$ cat config.mk
export PLATFORM = asap7
export DESIGN_NAME = counter_seq_arb
export DESIGN_NICKNAME = d
export VERILOG_FILES = /design/src/rtl/counter_seq_arb.sv
export SDC_FILE = /design/constraint.sdc
export NUM_CORES = 1
export LEC_CHECK = 0
export BUFFER_PORTS_ARGS = -buffer_cell BUFx2_ASAP7_75t_R
export CORE_UTILIZATION = 31
export CORNER = TC
export CTS_BUF_LIST = BUFx16f_ASAP7_75t_R
export CTS_CLUSTER_SIZE = 25
export DETAILED_ROUTE_END_ITERATION = 10
export SLEW_MARGIN = 5
export SYNTH_ARGS = -nofsm -noshare
export SYNTH_HDL_FRONTEND = slang
export SYNTH_SLANG_ARGS = --single-unit
$ cat constraint.sdc
# times in ps, capacitances in fF
create_clock -name i_clk -period 290 [get_ports i_clk]
set_input_delay 87 -clock i_clk [delete_from_list [all_inputs] [get_ports i_clk]]
set_output_delay 87 -clock i_clk [all_outputs]
set_load 2 [all_outputs]
$ cat src/rtl/counter_seq_arb.sv
// ============================================================================
// Module   : counter_seq_arb
// Purpose  : Round-robin sharing of one loadable up/down counter among
//            NUM_REQ requesters; build with COUNTER_SEQ_ABORT_EN for abort.
// Revision : 1.0
// ============================================================================
`default_nettype none

module counter_seq_arb #(
  parameter int NUM_REQ = 4,
  parameter int WIDTH   = 4,
  parameter int STEP_W  = 8,
  localparam int ID_W   = $clog2(NUM_REQ)
) (
  input  logic                      i_clk,
  input  logic                      i_rst_n,
  input  logic [NUM_REQ-1:0]        i_req,
  input  logic [NUM_REQ*WIDTH-1:0]  i_req_val,
  input  logic [NUM_REQ-1:0]        i_req_mode,
  input  logic [NUM_REQ*STEP_W-1:0] i_req_steps,
`ifdef COUNTER_SEQ_ABORT_EN
  input  logic                      i_abort,
  output logic                      o_rsp_aborted,
`endif
  output logic [NUM_REQ-1:0]        o_gnt,
  output logic                      o_busy,
  output logic                      o_rsp_valid,
  output logic [ID_W-1:0]           o_rsp_id,
  output logic [WIDTH-1:0]          o_rsp_data,
  output logic [WIDTH-1:0]          o_cnt_data_in,
  output logic                      o_cnt_load,
  output logic                      o_cnt_mode,
  input  logic [WIDTH-1:0]          i_cnt_data_out
);

  typedef enum logic [1:0] {
    S_IDLE    = 2'd0,
    S_LOAD    = 2'd1,
    S_RUN     = 2'd2,
    S_CAPTURE = 2'd3
  } state_t;

  state_t              r_state;
  state_t              w_next;
  logic [ID_W-1:0]     r_ptr;
  logic [ID_W-1:0]     r_id;
  logic [WIDTH-1:0]    r_val;
  logic                r_mode;
  logic [STEP_W-1:0]   r_steps;
  logic                r_rsp_valid;
  logic [ID_W-1:0]     r_rsp_id;
  logic [WIDTH-1:0]    r_rsp_data;
  logic                w_found;
  logic [ID_W-1:0]     w_win;
  logic                w_abort;

`ifdef COUNTER_SEQ_ABORT_EN
  logic r_abort_hit;
  logic r_rsp_aborted;

  assign w_abort       = i_abort;
  assign o_rsp_aborted = r_rsp_aborted;

  always_ff @(posedge i_clk or negedge i_rst_n) begin
    if (!i_rst_n) begin
      r_abort_hit   <= 1'b0;
      r_rsp_aborted <= 1'b0;
    end else begin
      if (r_state == S_LOAD) r_abort_hit <= 1'b0;
      else if (r_state == S_RUN) r_abort_hit <= i_abort;
      if (r_state == S_CAPTURE) r_rsp_aborted <= r_abort_hit;
    end
  end
`else
  assign w_abort = 1'b0;
`endif

  // Search begins one past the last winner and wraps, giving round-robin order.
  always_comb begin
    w_found = 1'b0;
    w_win   = '0;
    for (int k = 1; k <= NUM_REQ; k++) begin
      if (!w_found && i_req[(int'(r_ptr) + k) % NUM_REQ]) begin
        w_found = 1'b1;
        w_win   = ID_W'((int'(r_ptr) + k) % NUM_REQ);
      end
    end
  end

  always_ff @(posedge i_clk or negedge i_rst_n) begin
    if (!i_rst_n) r_state <= S_IDLE;
    else          r_state <= w_next;
  end

  always_comb begin
    w_next = r_state;
    case (r_state)
      S_IDLE:    if (w_found) w_next = S_LOAD;
      S_LOAD:    w_next = (r_steps == '0) ? S_CAPTURE : S_RUN;
      S_RUN:     if (r_steps == STEP_W'(1) || w_abort) w_next = S_CAPTURE;
      S_CAPTURE: w_next = S_IDLE;
      default:   w_next = S_IDLE;
    endcase
  end

  always_ff @(posedge i_clk or negedge i_rst_n) begin
    if (!i_rst_n) begin
      r_ptr       <= ID_W'(NUM_REQ - 1);
      r_id        <= '0;
      r_val       <= '0;
      r_mode      <= 1'b0;
      r_steps     <= '0;
      r_rsp_valid <= 1'b0;
      r_rsp_id    <= '0;
      r_rsp_data  <= '0;
    end else begin
      r_rsp_valid <= 1'b0;
      case (r_state)
        S_IDLE: begin
          if (w_found) begin
            r_ptr   <= w_win;
            r_id    <= w_win;
            r_val   <= i_req_val[int'(w_win)*WIDTH +: WIDTH];
            r_mode  <= i_req_mode[w_win];
            r_steps <= i_req_steps[int'(w_win)*STEP_W +: STEP_W];
          end
        end
        S_RUN: r_steps <= r_steps - STEP_W'(1);
        S_CAPTURE: begin
          r_rsp_valid <= 1'b1;
          r_rsp_id    <= r_id;
          r_rsp_data  <= i_cnt_data_out;
        end
        default: ;
      endcase
    end
  end

  // All outputs decode from registered state only.
  always_comb begin
    o_gnt         = '0;
    o_cnt_load    = 1'b0;
    o_cnt_mode    = 1'b0;
    o_cnt_data_in = '0;
    case (r_state)
      S_LOAD: begin
        o_gnt[r_id]   = 1'b1;
        o_cnt_load    = 1'b1;
        o_cnt_mode    = r_mode;
        o_cnt_data_in = r_val;
      end
      S_RUN:   o_cnt_mode = r_mode;
      default: ;
    endcase
  end

  assign o_busy      = (r_state != S_IDLE);
  assign o_rsp_valid = r_rsp_valid;
  assign o_rsp_id    = r_rsp_id;
  assign o_rsp_data  = r_rsp_data;

endmodule

`default_nettype wire

== After elaboration in Yosys (flattened, before gate mapping) ==
Cells that the tools add are included.

* Reduce and logical (&&, ||, !) cells: 19
* Eq/ne operators: 6
* Shift-type cells: 2
* Magnitude comparators: 7
* Add/sub/neg operators: 5
* Mux-type cells: 35
* Bitwise gates (word level): 4

{| class="wikitable"
|+ Operators by type and width
! operator !! count
|-
| $shiftx 32x6->8 || 1
|-
| $mux 1 || 18
|-
| $lt 3x4->1 const B || 4
|-
| $pmux 8 s2 || 1
|-
| $shiftx 16x5->4 || 1
|-
| $mux 2 || 6
|-
| $bmux 1 s2 || 5
|-
| $reduce_or 2->1 || 5
|-
| $eq 8x1->1 const B || 1
|-
| $logic_not 8->1 || 1
|-
| $mux 4 || 2
|-
| $mux 8 || 1
|-
| $pmux 2 s4 || 1
|-
| $sub 8x1->8 const B || 1
|-
| $lt 2x3->1 const B || 2
|-
| $reduce_and 2->1 || 3
|-
| $add 2x1->2 const B || 2
|-
| $add 2x2->2 const B || 2
|-
| $and 1x1->1 const A || 4
|-
| $eq 2x2->1 const B || 2
|-
| $logic_and 1x1->1 || 4
|-
| $ne 2x2->1 const B || 2
|-
| $reduce_bool 2->1 || 2
|-
| $logic_not 1->1 || 3
|-
| other kinds (4) || 4
|}

* Logic and storage cells: 87
* Bits in registers: 26
* Output and inout bits: 18
* Bits of input ports: 62

== Depth between registers and ports, before layout ==
Gate-level depths: netlist (run 1).

* Word-level depth: 19
* Gate-level depth with buffers: 8
* Depth with buffers taken out: 6

== Worst setup path after synthesis (run 1) ==
Ideal clock, no wire load.

* Path kind: in2reg
* Start point: input port i_req[1]
* End point: register r_steps[1]
* Data required time: 269.1 ps
* Arrival time: 283.8 ps
* Slack: -14.7 ps
* Library setup time: 20.9 ps
* Buffers on the path: 2
* Stages on the path: 8
* Path through: BUFx6f NOR2x1 OR3x2 NAND3x2 BUFx6f AO221x1 OA21x2 OA222x2

* Word-level cells in the longest chain between the ends: 16
* Elaborated cells on any way between the ends: 31
* Classes of those cells: 1 x eq/ne; 1 x shift; 22 x mux; 7 x reduce/logical

{| class="wikitable"
|+ Ends and longest elaborated chain
! what !! RTL line !! text
|-
| start, declared || 17 || <nowiki>input logic [NUM_REQ-1:0] i_req,</nowiki>
|-
| $bmux 1 s2 || 83 || <nowiki>if (!w_found && i_req[(int'(r_ptr) + k) % NUM_REQ]) begin</nowiki>
|-
| $mux 1 (implied by the code) (2 in a row) || 83 ||
|-
| $mux 1 || 83 ||
|-
| $logic_not 1->1 || 83 ||
|-
| $logic_and 1x1->1 || 83 ||
|-
| $mux 1 || 83 ||
|-
| $logic_not 1->1 || 83 ||
|-
| $logic_and 1x1->1 || 83 ||
|-
| $mux 1 || 83 ||
|-
| $logic_not 1->1 || 83 ||
|-
| $logic_and 1x1->1 || 83 ||
|-
| $mux 2 || 83 ||
|-
| $shiftx 32x6->8 || 125 || <nowiki>r_steps <= i_req_steps[int'(w_win)*STEP_W +: STEP_W];</nowiki>
|-
| $mux 8 || 120 || <nowiki>if (w_found) begin</nowiki>
|-
| $pmux 8 s2 || 118 || <nowiki>case (r_state)</nowiki>
|-
| end signal, assigned || 125 ||
|-
| end signal, assigned || 128 || <nowiki>S_RUN: r_steps <= r_steps - STEP_W'(1);</nowiki>
|-
| end, declared || 49 || <nowiki>logic [STEP_W-1:0] r_steps;</nowiki>
|}

Parallel ways exist; a longest one is shown, timed or not. The select of a mux whose other input is x is not followed.
A chain may end at the register's enable or synchronous reset.

== Worst setup path after layout (run 1) ==
* Start point: register r_state[1]
* End point: output port o_cnt_data_in[0]

* Word-level cells in the longest chain between the ends: 2

{| class="wikitable"
|+ Ends and longest elaborated chain
! what !! RTL line !! text
|-
| start, declared || 43 || <nowiki>state_t r_state;</nowiki>
|-
| start signal, assigned || 92 || <nowiki>else r_state <= w_next;</nowiki>
|-
| $eq 2x1->1 || 145 || <nowiki>case (r_state)</nowiki>
|-
| $mux 4 || 145 ||
|-
| end, declared || 30 || <nowiki>output logic [WIDTH-1:0] o_cnt_data_in,</nowiki>
|}

No other way between the ends.

==> results of run 1 <==
-- cell families (layout without fill, tap and decap cells) --
group,after synthesis,after routing,share of synthesized area
AO/OA/AOI/OAI,75,76,0.274
AND/OR/NAND/NOR,89,89,0.298
flip-flops,26,26,0.335
buffers and inverters,40,145,0.0853
XOR/XNOR,1,1,0.00546
other,1,26,0.00149
-- synthesized netlist by cell type --
cell / number / share of area
XOR2x2: 1 / 0.0055
AOI22x1: 3 / 0.015
AND3x1: 18 / 0.054
AND2x2: 18 / 0.054
INVx1: 27 / 0.040
OR4x1: 2 / 0.0069
OAI21x1: 5 / 0.020
AO221x1: 6 / 0.030
AOI21x1: 4 / 0.016
AOI211x1: 1 / 0.0060
TIEHIx1: 1 / 0.0015
OR2x2: 3 / 0.0089
AND4x2: 3 / 0.012
BUFx2: 5 / 0.012
OA222x2: 1 / 0.0060
BUFx4f: 1 / 0.0040
AO32x1: 1 / 0.0040
OA211x2: 12 / 0.048
OR4x2: 1 / 0.0040
NAND3x2: 2 / 0.020
OR3x1: 6 / 0.018
OA21x2: 11 / 0.038
AND3x2: 1 / 0.0035
BUFx6f: 4 / 0.020
OR2x6: 1 / 0.0060
BUFx3: 3 / 0.0089
NOR2x1: 12 / 0.036
AND2x4: 3 / 0.015
NAND2x1: 12 / 0.036
DFFASRHQNx1: 26 / 0.34
AO21x1: 31 / 0.092
AND4x1: 5 / 0.017
NAND2x2: 1 / 0.0050
OR3x2: 1 / 0.0035
-- sequential cells by signal (all words and copies together) (netlist names) --
register     count
r_ptr            2
o_rsp_data       4
r_id             2
o_rsp_id         2
o_rsp_valid      1
r_state          2
r_mode           1
r_val            4
r_steps          8
-- power by group --
group	switching (W)	leakage, nW	internal, W
Sequential	0.0000474	4.59	0.000185
Clock	0.0000395	1.61	0.0000732
Combinational	0.000286	26.1	0.000337
-- cells in the final DEF (no fill, tap or decap), types with 2 or more instances in the layout --
cell type,count
BUFx3,32
OR2x2,3
INVx2,2
OAI21x1,5
BUFx2,75
AND2x2,18
OA211x2,13
NOR2x1,11
BUFx16f,3
BUFx6f,7
OR3x1,6
AND2x4,3
DFFASRHQNx1,26
OA21x2,11
AO21x1,31
AO221x1,6
NAND2x1,11
AND4x1,5
TIEHIx1,26
AOI21x1,4
AND4x2,3
AOI22x1,3
AND3x1,18
NAND3x2,2
NAND2x2,2
OR4x1,2
INVx1,25
-- critical path: cells and delay by family (launching register included) --
family,cells,cell delay [ps]
buffers and inverters,3,72
and+or+nand+nor,2,28
DFF,1,59
-- what timing repair did --
| action | CTS | global route |
|---|---|---|
| gates cloned | 0 | 1 |
| gates resized for setup | 3 | 4 |
| pin swaps | 1 | 3 |
| endpoints found under the setup margin | 8 | 14 |
| setup buffers | 2 | 2 |
-- layer usage --
metal / vias up / track usage
M5: 0 / 0.0224
M2: 1375 / 0.141
M7: - / 0
M6: 0 / 0
M1: 1049 / -
M4: 39 / 0.0289
M3: 162 / 0.126
-- per-stage QoR --
stage	setup slack, ps	total power [W]	area, um^2	setup TNS (ps)	util
after floorplan	-9.25	0.000685	30.7	-30.9	-
final	6.37	0.000968	41.8	0	0.457
after global placement	-32.0	0.000830	40.0	-389	0.438
after detailed placement	-32.7	0.000834	40.0	-418	0.438
after global routing	-1.63	0.00101	41.8	-3.28	0.457
after CTS	2.82	0.000960	41.4	0	0.453
-- how the worst min path moves through the flow --
stage,startpoint,end,cells after the start
detailed placement,o_rsp_id[0]$_DFFE_PN0P_,o_rsp_id[0]$_DFFE_PN0P_,2
floorplan,i_rst_n,r_ptr[0]$_DFFE_PN1P_,0
finish,i_rst_n,r_steps[4]$_DFFE_PN0P_,1
global placement,o_rsp_id[0]$_DFFE_PN0P_,o_rsp_id[0]$_DFFE_PN0P_,2
CTS,i_rst_n,r_steps[4]$_DFFE_PN0P_,1
global route,i_cnt_data_out[2],o_rsp_data[2]$_DFFE_PN0P_,2
-- area by class of cell --
cell class	instances	area [um^2]	share of cell area
clock buffers	3	0.962	0.0230
clock inverters	1	0.0729	0.00174
inverters	27	1.21	0.0290
multi-input cells	166	17.2	0.412
flip-flops and latches	26	9.86	0.236
well taps	70	2.04	0.0488
tie cells	26	1.14	0.0272
repair buffers	114	9.29	0.222
==> results.md, run 1 <==
* Outcome: complete, no violations
* Detailed-placement wirelength estimate at 590 um
* Worst-Margin Slew at 118 ps
* M2 WL at 284 um
* Cts hold-fix bufs at 0
* Leak at 32.3 nW
* Critical Path End Type: output pin
* Routability cong. at 0.535
* Netlist cell types at 34
* CTS clk-pin slew, worst paths at 12 ps
* Clk_skew at 1.80 ps
* Reg-to-reg startpoint: r_ptr[0]$_DFFE_PN1P_
* N_diodes at 0
* Synthesized area per cell at 0.127 um^2
* Register area share after synthesis at 0.335
* RR Endpoint: r_val[0]$_DFFE_PN0P_
* Proportion of layout cells with a drive suffix above 1 at 0.501
* CP Launch Point: r_state[1]$_DFFE_PN0P_
* First-pass GRT wire length at 1.16 mm
* Ports at 80
* Initial core utilization at 0.322
* Die Wd at 11.7 um
* Die ar. at 138 um^2
* Max Freq at 3530 MHz
* Final Max Tran Viols at 0
* Peak supply drop at 5.09 mV
* Hold Crit Class: primary input to asynchronous set/reset pin
* Post-Syn Area at 29.4 um^2
* WHS at 68.0 ps
* Post-route insts no fill at 433
* Worst reg2reg path depth at 7
* Routed WL per cell at 1.68 um
* DR vias/cell at 6.06
* M3 WL post-DR at 328 um
* Total track usage at 0.0648
* Crit path capture: o_cnt_data_in[0]
* TritonRoute pass-1 iters at 3
* Detailed-route DRC error count at 0
* Final period util at 0.978
* Max stage delay cell, worst path: DFFASRHQNx1
* Yosys reg bits at 26
* Clock sink total at 26
* PortBufs at 79
* Max Cap Viol at 0
* Critical path startpoint category: flip-flop
* RSZ-0062 raised after global routing: yes
* CP cell instances: BUFx6f > NAND2x2 > BUFx3 > NOR2x1 > BUFx2
* M4 routed WL at 80 um
* FF-to-FF setup slack at 10 ps
* Max layer used: M5
* Cts bufs inserted at 3
* Drt first-iter violations at 48
* Vias in the first global route at 2525
* Crit Path Max Fanout at 6
* Setup violations, final at 0
* Power density cells at 23200 mW/mm^2
* YS warnings at 1
* Area grow syn2layout at 42.2%
* CTS root buf: BUFx16f
* Max incr delay on CP at 59 ps
* Final Hold Viols at 0
* DR vias at 2625
* CTS Buffer Depth at 2
* Slew headroom at 0.631
* Clock Latency Late Sink at 37 ps
* Total gr overflow at 0
* Largest net degree at the start of global routing at 27
* Core ar. at 91.3 um^2
* Row cnt at 35
* CP Data Arrival Time at 197 ps
* Antenna-violating nets left at 0
* Crit path kind: flip-flop to output pin
* CTS tree: done
* # fillers at 526
* Critical path required time at 203 ps
* H-tree Lvls at 1
* Final Critical Period at 284 ps
* Placed Cells at 424
* Post-Synthesis Cells at 232
* WL final at 729 um
* Die height at 11.7 um
* Layout Nets at 426
Note: power is estimated with default switching activity, not from simulation.
==> run 2: changes to the inputs <==
clock period = 330 ps   (was 290 ps; I/O delays follow)
==> run 2 against run 1 <==
Against the previous run:
- cell area is 3.8% lower
- die area did not move
- hold slack better by 4.3 ps
- final cell count down 3.2%
- non-clock buffer count decreased by 13
- first-iteration DRC count decreased by 23%
- combinational power decreased by 21%
- critical path depth unchanged
- clock power shrank 12%
- critical endpoint is now o_gnt[1]
- largest power group unchanged
==> results.md, run 2 (synthesis gave the netlist of run 1 again) <==
* CTS clk-pin slew, worst paths at 12 ps (about the same)
* Peak supply drop at 3.85 mV (-24%)
* Biggest register: r_steps
* Critical path required time at 231 ps (+28 ps)
* Max Cap Viol at 0 (unchanged)
* M4 routed WL at 72 um (-10%)
* Commonest non-fill, non-tap cells in the layout: 79 x BUFx2, 31 x AO21x1, 27 x INVx1, 26 x DFFASRHQNx1, 26 x TIEHIx1
* N_diodes at 0 (unchanged)
* Cell area after layout at 40.2 um^2 (-3.8%)
* Slew headroom at 0.612 (-0.0185)
* Clock sink total at 26 (unchanged)
* Die Wd at 11.7 um (unchanged)
* Post-route insts no fill at 419 (-3.2%)
* Detailed-route DRC error count at 0 (unchanged)
* Critical Path End Type: output pin
* Leak at 30.0 nW (-7.1%)
* Detailed-placement wirelength estimate at 578 um (-1.9%)
* Most frequent CP cell: INVx1
* Layout Nets at 412 (-3.3%)
* Max incr delay on CP at 61 ps (+2 ps)
* Worst-Margin Slew at 124 ps (+5.91 ps)
* Largest net degree at the start of global routing at 27 (unchanged)
* Drt first-iter violations at 37 (-23%)
* Initial core utilization at 0.322 (unchanged)
* CP cell instances: INVx1 > NAND2x2 > INVx1 > AND3x1 > BUFx2
* Critical path startpoint category: flip-flop
* DR vias at 2510 (-4.4%)
* M3 WL post-DR at 312 um (-4.9%)
* Crit Path Max Fanout at 6 (unchanged)
* Hold Crit Class: flip-flop to flip-flop
* Total gr overflow at 0 (unchanged)
* Max Freq at 3140 MHz
* Area grow syn2layout at 36.8%
* Hold Path Depth at 2
* Final Hold Viols at 0 (unchanged)
* Setup WS pre-CTS at -5.88 ps (+26.9 ps)
* PortBufs at 79 (unchanged)
* Placed cell areas at 39.1 um^2 (-2.3%)
* Ports at 80 (unchanged)
* Max stage delay cell, worst path: DFFASRHQNx1
* Crit path kind: flip-flop to output pin
* CTS tree: done
* Final Max Tran Viols at 0 (unchanged)
* Routability cong. at 0.535 (about the same)
* RSZ-0062 raised after global routing: no
* Setup violations, final at 0 (unchanged)
* M2 WL at 274 um (-3.5%)
* Most common cell after layout, fill and taps aside: BUFx2
* Cts bufs inserted at 3 (unchanged)
* DR vias/cell at 5.99 (-1.2%)
* Vias in the first global route at 2467 (-2.3%)
* Worst reg2reg path depth at 6 (-1)
* Clock Latency Late Sink at 38 ps (about the same)
* Power density cells at 20000 mW/mm^2 (-14%)
* Clk_skew at 2.02 ps (+0.226 ps)
* H-tree Lvls at 1 (unchanged)
* Final WS setup at 11.6 ps (+5.22 ps)
* First-pass GRT wire length at 1.13 mm (-2.8%)
* Core ar. at 91.3 um^2 (unchanged)
* Total track usage at 0.0630 (-0.00186)
* # fillers at 533 (+1.3%)
* Die height at 11.7 um (unchanged)
* CTS Buffer Depth at 2 (unchanged)
* CP Data Arrival Time at 219 ps (+23 ps)
* Placed Cells at 415 (-2.1%)
* Die ar. at 138 um^2 (unchanged)
* Final Critical Period at 318 ps
* Final period util at 0.965
* Setup TNS at 0 ps (unchanged)
* Max FFs per register at 8 (unchanged)
* CTS root buf: BUFx16f
* Outcome: complete, no violations
* Proportion of layout cells with a drive suffix above 1 at 0.473 (-0.0286)
* Routed WL per cell at 1.68 um (-0.49%)
* Antenna-violating nets left at 0 (unchanged)
* Row cnt at 35 (unchanged)
* Post-CTS setup buffer count at 0 (-2)
* WL final at 702 um (-3.7%)
* TritonRoute pass-1 iters at 4 (+1)
## run 2: cell count changes in the layout (fill, tap and decap cells not counted), sizes merged
cell,before,now
BUF,117,104
OA211,13,12
## run 2: report_power, final
part	total [W]	internal (W)	switching, W
Sequential	0.000210	0.000162	0.0000472
Clock	0.0000997	0.0000643	0.0000354
Combinational	0.000495	0.000261	0.000235
## run 2: critical path, delay by kind of cell, from the launching register on
| family | cells | cell delay (ps) |
|---|---|---|
| simple gates | 2 | 49 |
| buf+inv | 3 | 70 |
| flops | 1 | 61 |
## run 2: timing repair
| item | CTS | global route |
|---|---|---|
| hold buffers | 0 | 0 |
| gates resized for setup | 0 | 1 |
| endpoints found under the setup margin | 0 | 3 |
## run 2: area by class of cell
class                      count  area [um^2]  area share
inverter                      27         1.18      0.0294
tap                           70         2.04      0.0508
timing repair buffer         101         7.92       0.197
sequential                    26         9.86       0.245
tie                           26         1.14      0.0283
multi-input combinational    165         17.0       0.424
clock buffer                   3        0.962      0.0239
clock inverter                 1       0.0729     0.00181
## run 2: metrics by stage
step | total power [W] | utilization | hold slack, ps
3_5_place_dp | 0.000708 | 0.428 | 72.5
5_1_grt | 0.000839 | 0.440 | 74.9
2_1_floorplan | 0.000600 | - | 69.3
6_report | 0.000805 | 0.440 | 72.3
4_1_cts | 0.000808 | 0.440 | 72.7
3_3_place_gp | 0.000704 | 0.428 | 72.6
## run 2: worst paths after layout
check,endpoint,slack [ps],from
min in group asynchronous,r_steps[4]$_DFFE_PN0P_,80,i_rst_n
max,o_gnt[1],12,r_state[0]$_DFFE_PN0P_
max reg2reg,r_val[3]$_DFFE_PN0P_,24,r_ptr[1]$_DFFE_PN1P_
min reg2reg,o_rsp_id[0]$_DFFE_PN0P_,72,o_rsp_id[0]$_DFFE_PN0P_
min,o_rsp_id[0]$_DFFE_PN0P_,72,o_rsp_id[0]$_DFFE_PN0P_
max in group asynchronous,r_ptr[1]$_DFFE_PN1P_,190,i_rst_n
## run 2: layer usage
| layer | share of wire | GRT usage |
|---|---|---|
| M2 | 0.39 | 0.138 |
| M3 | 0.44 | 0.120 |
| M4 | 0.10 | 0.0246 |
| M5 | 0.060 | 0.0266 |
| M6 | 0 | 0 |
| M7 | 0 | 0 |
==> run 3: changes to the inputs <==
clock period = 320 ps   (was 330 ps; I/O delays follow)
==> run 3 against run 2 <==
Against the previous run:
- clock power barely moved
- sequential power is 2% higher
- count of clock-buffer cells in the layout is the same
==> results.md, run 3 (synthesis gave the netlist of run 1 again) <==
* Leak at 30.4 nW (+1.6%)
* Cts hold-fix bufs at 0 (unchanged)
* Detailed-route DRC error count at 0 (unchanged)
* Row cnt at 35 (unchanged)
* Proportion of layout cells with a drive suffix above 1 at 0.482 (+0.00881)
* Vias in the first global route at 2459 (-0.32%)
* Max Cap Viol at 0 (unchanged)
* WP depth at 5 (unchanged)
* Logic pwr share at 0.624 (+0.008)
* Post-route insts no fill at 423 (+0.95%)
* Crit path kind: flip-flop to output pin
* Critical Path End Type: output pin
* Ports at 80 (unchanged)
* Area grow syn2layout at 38.0%
* Psw at 0.000330 W (+4.2%)
* First-pass GRT wire length at 1.11 mm (-1.5%)
* CTS clk-pin slew, worst paths at 13 ps (about the same)
* Die Wd at 11.7 um (unchanged)
* Max FFs per register at 8 (unchanged)
* WHS at 72.1 ps (-0.259 ps)
* RSZ-0062 raised after global routing: no
* Drt first-iter violations at 75 (+100%)
* Core ar. at 91.3 um^2 (unchanged)
* H-tree Lvls at 1 (unchanged)
* Setup violations, final at 0 (unchanged)
* Largest net degree at the start of global routing at 27 (unchanged)
* Max incr delay on CP at 64 ps (+3 ps)
* Cts bufs inserted at 3 (unchanged)
* Setup TNS at 0 ps (unchanged)
* Placed cell areas at 39.5 um^2 (+0.89%)
* # fillers at 492 (-7.7%)
* Critical path required time at 224 ps (-7 ps)
* Final core utilization at 0.444 (+0.00399)
* Final Critical Period at 309 ps
* Sw Ratio at 0.392 (-0.00213)
* Most common cell after layout, fill and taps aside: BUFx2
* Kind of cell adding the most delay to the critical path: flip-flops
* CTS tree: done
* Commonest non-fill, non-tap cells in the layout: 79 x BUFx2, 31 x AO21x1, 26 x INVx1, 26 x DFFASRHQNx1, 26 x TIEHIx1
* Clk pwr share at 0.122 (-0.002)
* PortBufs at 79 (unchanged)
* Hold Path Depth at 2 (unchanged)
* Routability cong. at 0.530 (-0.88%)
* DR vias/cell at 6.07 (+1.3%)
* Critical path startpoint category: flip-flop
* Post-CTS setup buffer count at 0 (unchanged)
* Clock sink total at 26 (unchanged)
* Initial core utilization at 0.322 (unchanged)
* CP Data Arrival Time at 213 ps (-7 ps)
* Clk_skew at 2.04 ps (+0.0194 ps)
* WL final at 702 um (unchanged)
* N_diodes at 0 (unchanged)
* TritonRoute pass-1 iters at 2 (-2)
* Crit path buffers/inverters at 3 (unchanged)
* Max Freq at 3240 MHz
* CTS root buf: BUFx16f
* Max stage delay cell, worst path: DFFASRHQNx1
* Clock Latency Late Sink at 38 ps (about the same)
* Total gr overflow at 0 (unchanged)
* Final Max Tran Viols at 0 (unchanged)
* Peak supply drop at 4.04 mV (+4.9%)
* Biggest register: r_steps
* CP cell instances: INVx2 > NAND2x2 > INVx1 > AND3x1 > BUFx2
* Layout Nets at 416 (+0.97%)
* Outcome: complete, no violations
* Power density cells at 20800 mW/mm^2 (+3.8%)
* Antenna-violating nets left at 0 (unchanged)
* Die ar. at 138 um^2 (unchanged)
* Hold Crit Class: flip-flop to flip-flop
* Die height at 11.7 um (unchanged)
* Cell area after layout at 40.6 um^2 (+0.91%)
* Final period util at 0.965
* Slew headroom at 0.603 (-0.00885)
* Placed Cells at 419 (+0.96%)
* Total track usage at 0.0622 (-0.000772)
* Worst-Margin Slew at 127 ps (+2.83 ps)
* Resized Gates After CTS at 1 (+1)
* Pint at 0.000512 W (+5.1%)
* CTS Buffer Depth at 2 (unchanged)
* Final Hold Viols at 0 (unchanged)
* Worst reg2reg path depth at 6 (unchanged)
* Routed WL per cell at 1.66 um (-0.95%)
* DR vias at 2566 (+2.2%)
* Crit Path Max Fanout at 6 (unchanged)
* Sequential share of power at 0.254 (-0.006)
* Detailed-placement wirelength estimate at 580 um (+0.22%)
run 3: cell count changes in the layout (fill, tap and decap cells not counted):
cell | previous run | this run
BUFx3 | 18 | 22
INVx1 | 27 | 26
INVx2 | 0 | 1
run 3: area by class of cell:
class	instances	area [um^2]	share of cell area
sequential	26	9.86	0.243
tap	70	2.04	0.0503
tie	26	1.14	0.0280
clock buffer	3	0.962	0.0237
timing repair buffer	105	8.27	0.204
multi-input combinational	165	17.0	0.420
clock inverter	1	0.0729	0.00180
inverter	27	1.20	0.0295
run 3: final timing paths:
check / end / slack, ps / from
min reg2reg: o_rsp_id[1]$_DFFE_PN0P_ / 72 / o_rsp_id[1]$_DFFE_PN0P_
max in group asynchronous: r_ptr[0]$_DFFE_PN1P_ / 185 / i_rst_n
min in group asynchronous: r_steps[3]$_DFFE_PN0P_ / 73 / i_rst_n
max reg2reg: r_val[3]$_DFFE_PN0P_ / 15 / r_ptr[1]$_DFFE_PN1P_
max: o_gnt[0] / 11 / r_state[0]$_DFFE_PN0P_
min: o_rsp_id[1]$_DFFE_PN0P_ / 72 / o_rsp_id[1]$_DFFE_PN0P_
run 3: per-stage QoR:
| step | setup WS, ps | total power, W |
|---|---|---|
| after floorplan | 6.33 | 0.000618 |
| after global placement | -9.20 | 0.000739 |
| after detailed placement | -13.3 | 0.000742 |
| after CTS | 3.14 | 0.000847 |
| after global routing | 2.38 | 0.000876 |
| final | 11.1 | 0.000843 |
run 3: worst register-to-register path: cells and delay by family, from the launching register on:
kind / cells / stage delay [ps]
AOI/OAI and AO/OA: 3 / 132
and+or+nand+nor: 2 / 48
DFF: 1 / 88
buffers and inverters: 1 / 31
run 3: power groups by stage:
stage / sequential, W / clock (W) / combinational (W)
after floorplan: 0.000208 / 0 / 0.000410
after global placement: 0.000214 / 0 / 0.000525
after detailed placement: 0.000214 / 0 / 0.000528
after CTS: 0.000214 / 0.000104 / 0.000530
after global routing: 0.000218 / 0.000106 / 0.000552
final: 0.000214 / 0.000103 / 0.000526
run 3: routing by layer:
layer / vias to the layer above / wire length (um) / track usage
M3: 151 / 313 / 0.124
M1: 1026 / - / -
M5: 0 / 38 / 0.0245
M6: 0 / 0 / 0
M4: 37 / 71 / 0.0208
M7: - / 0 / 0
M2: 1352 / 278 / 0.135
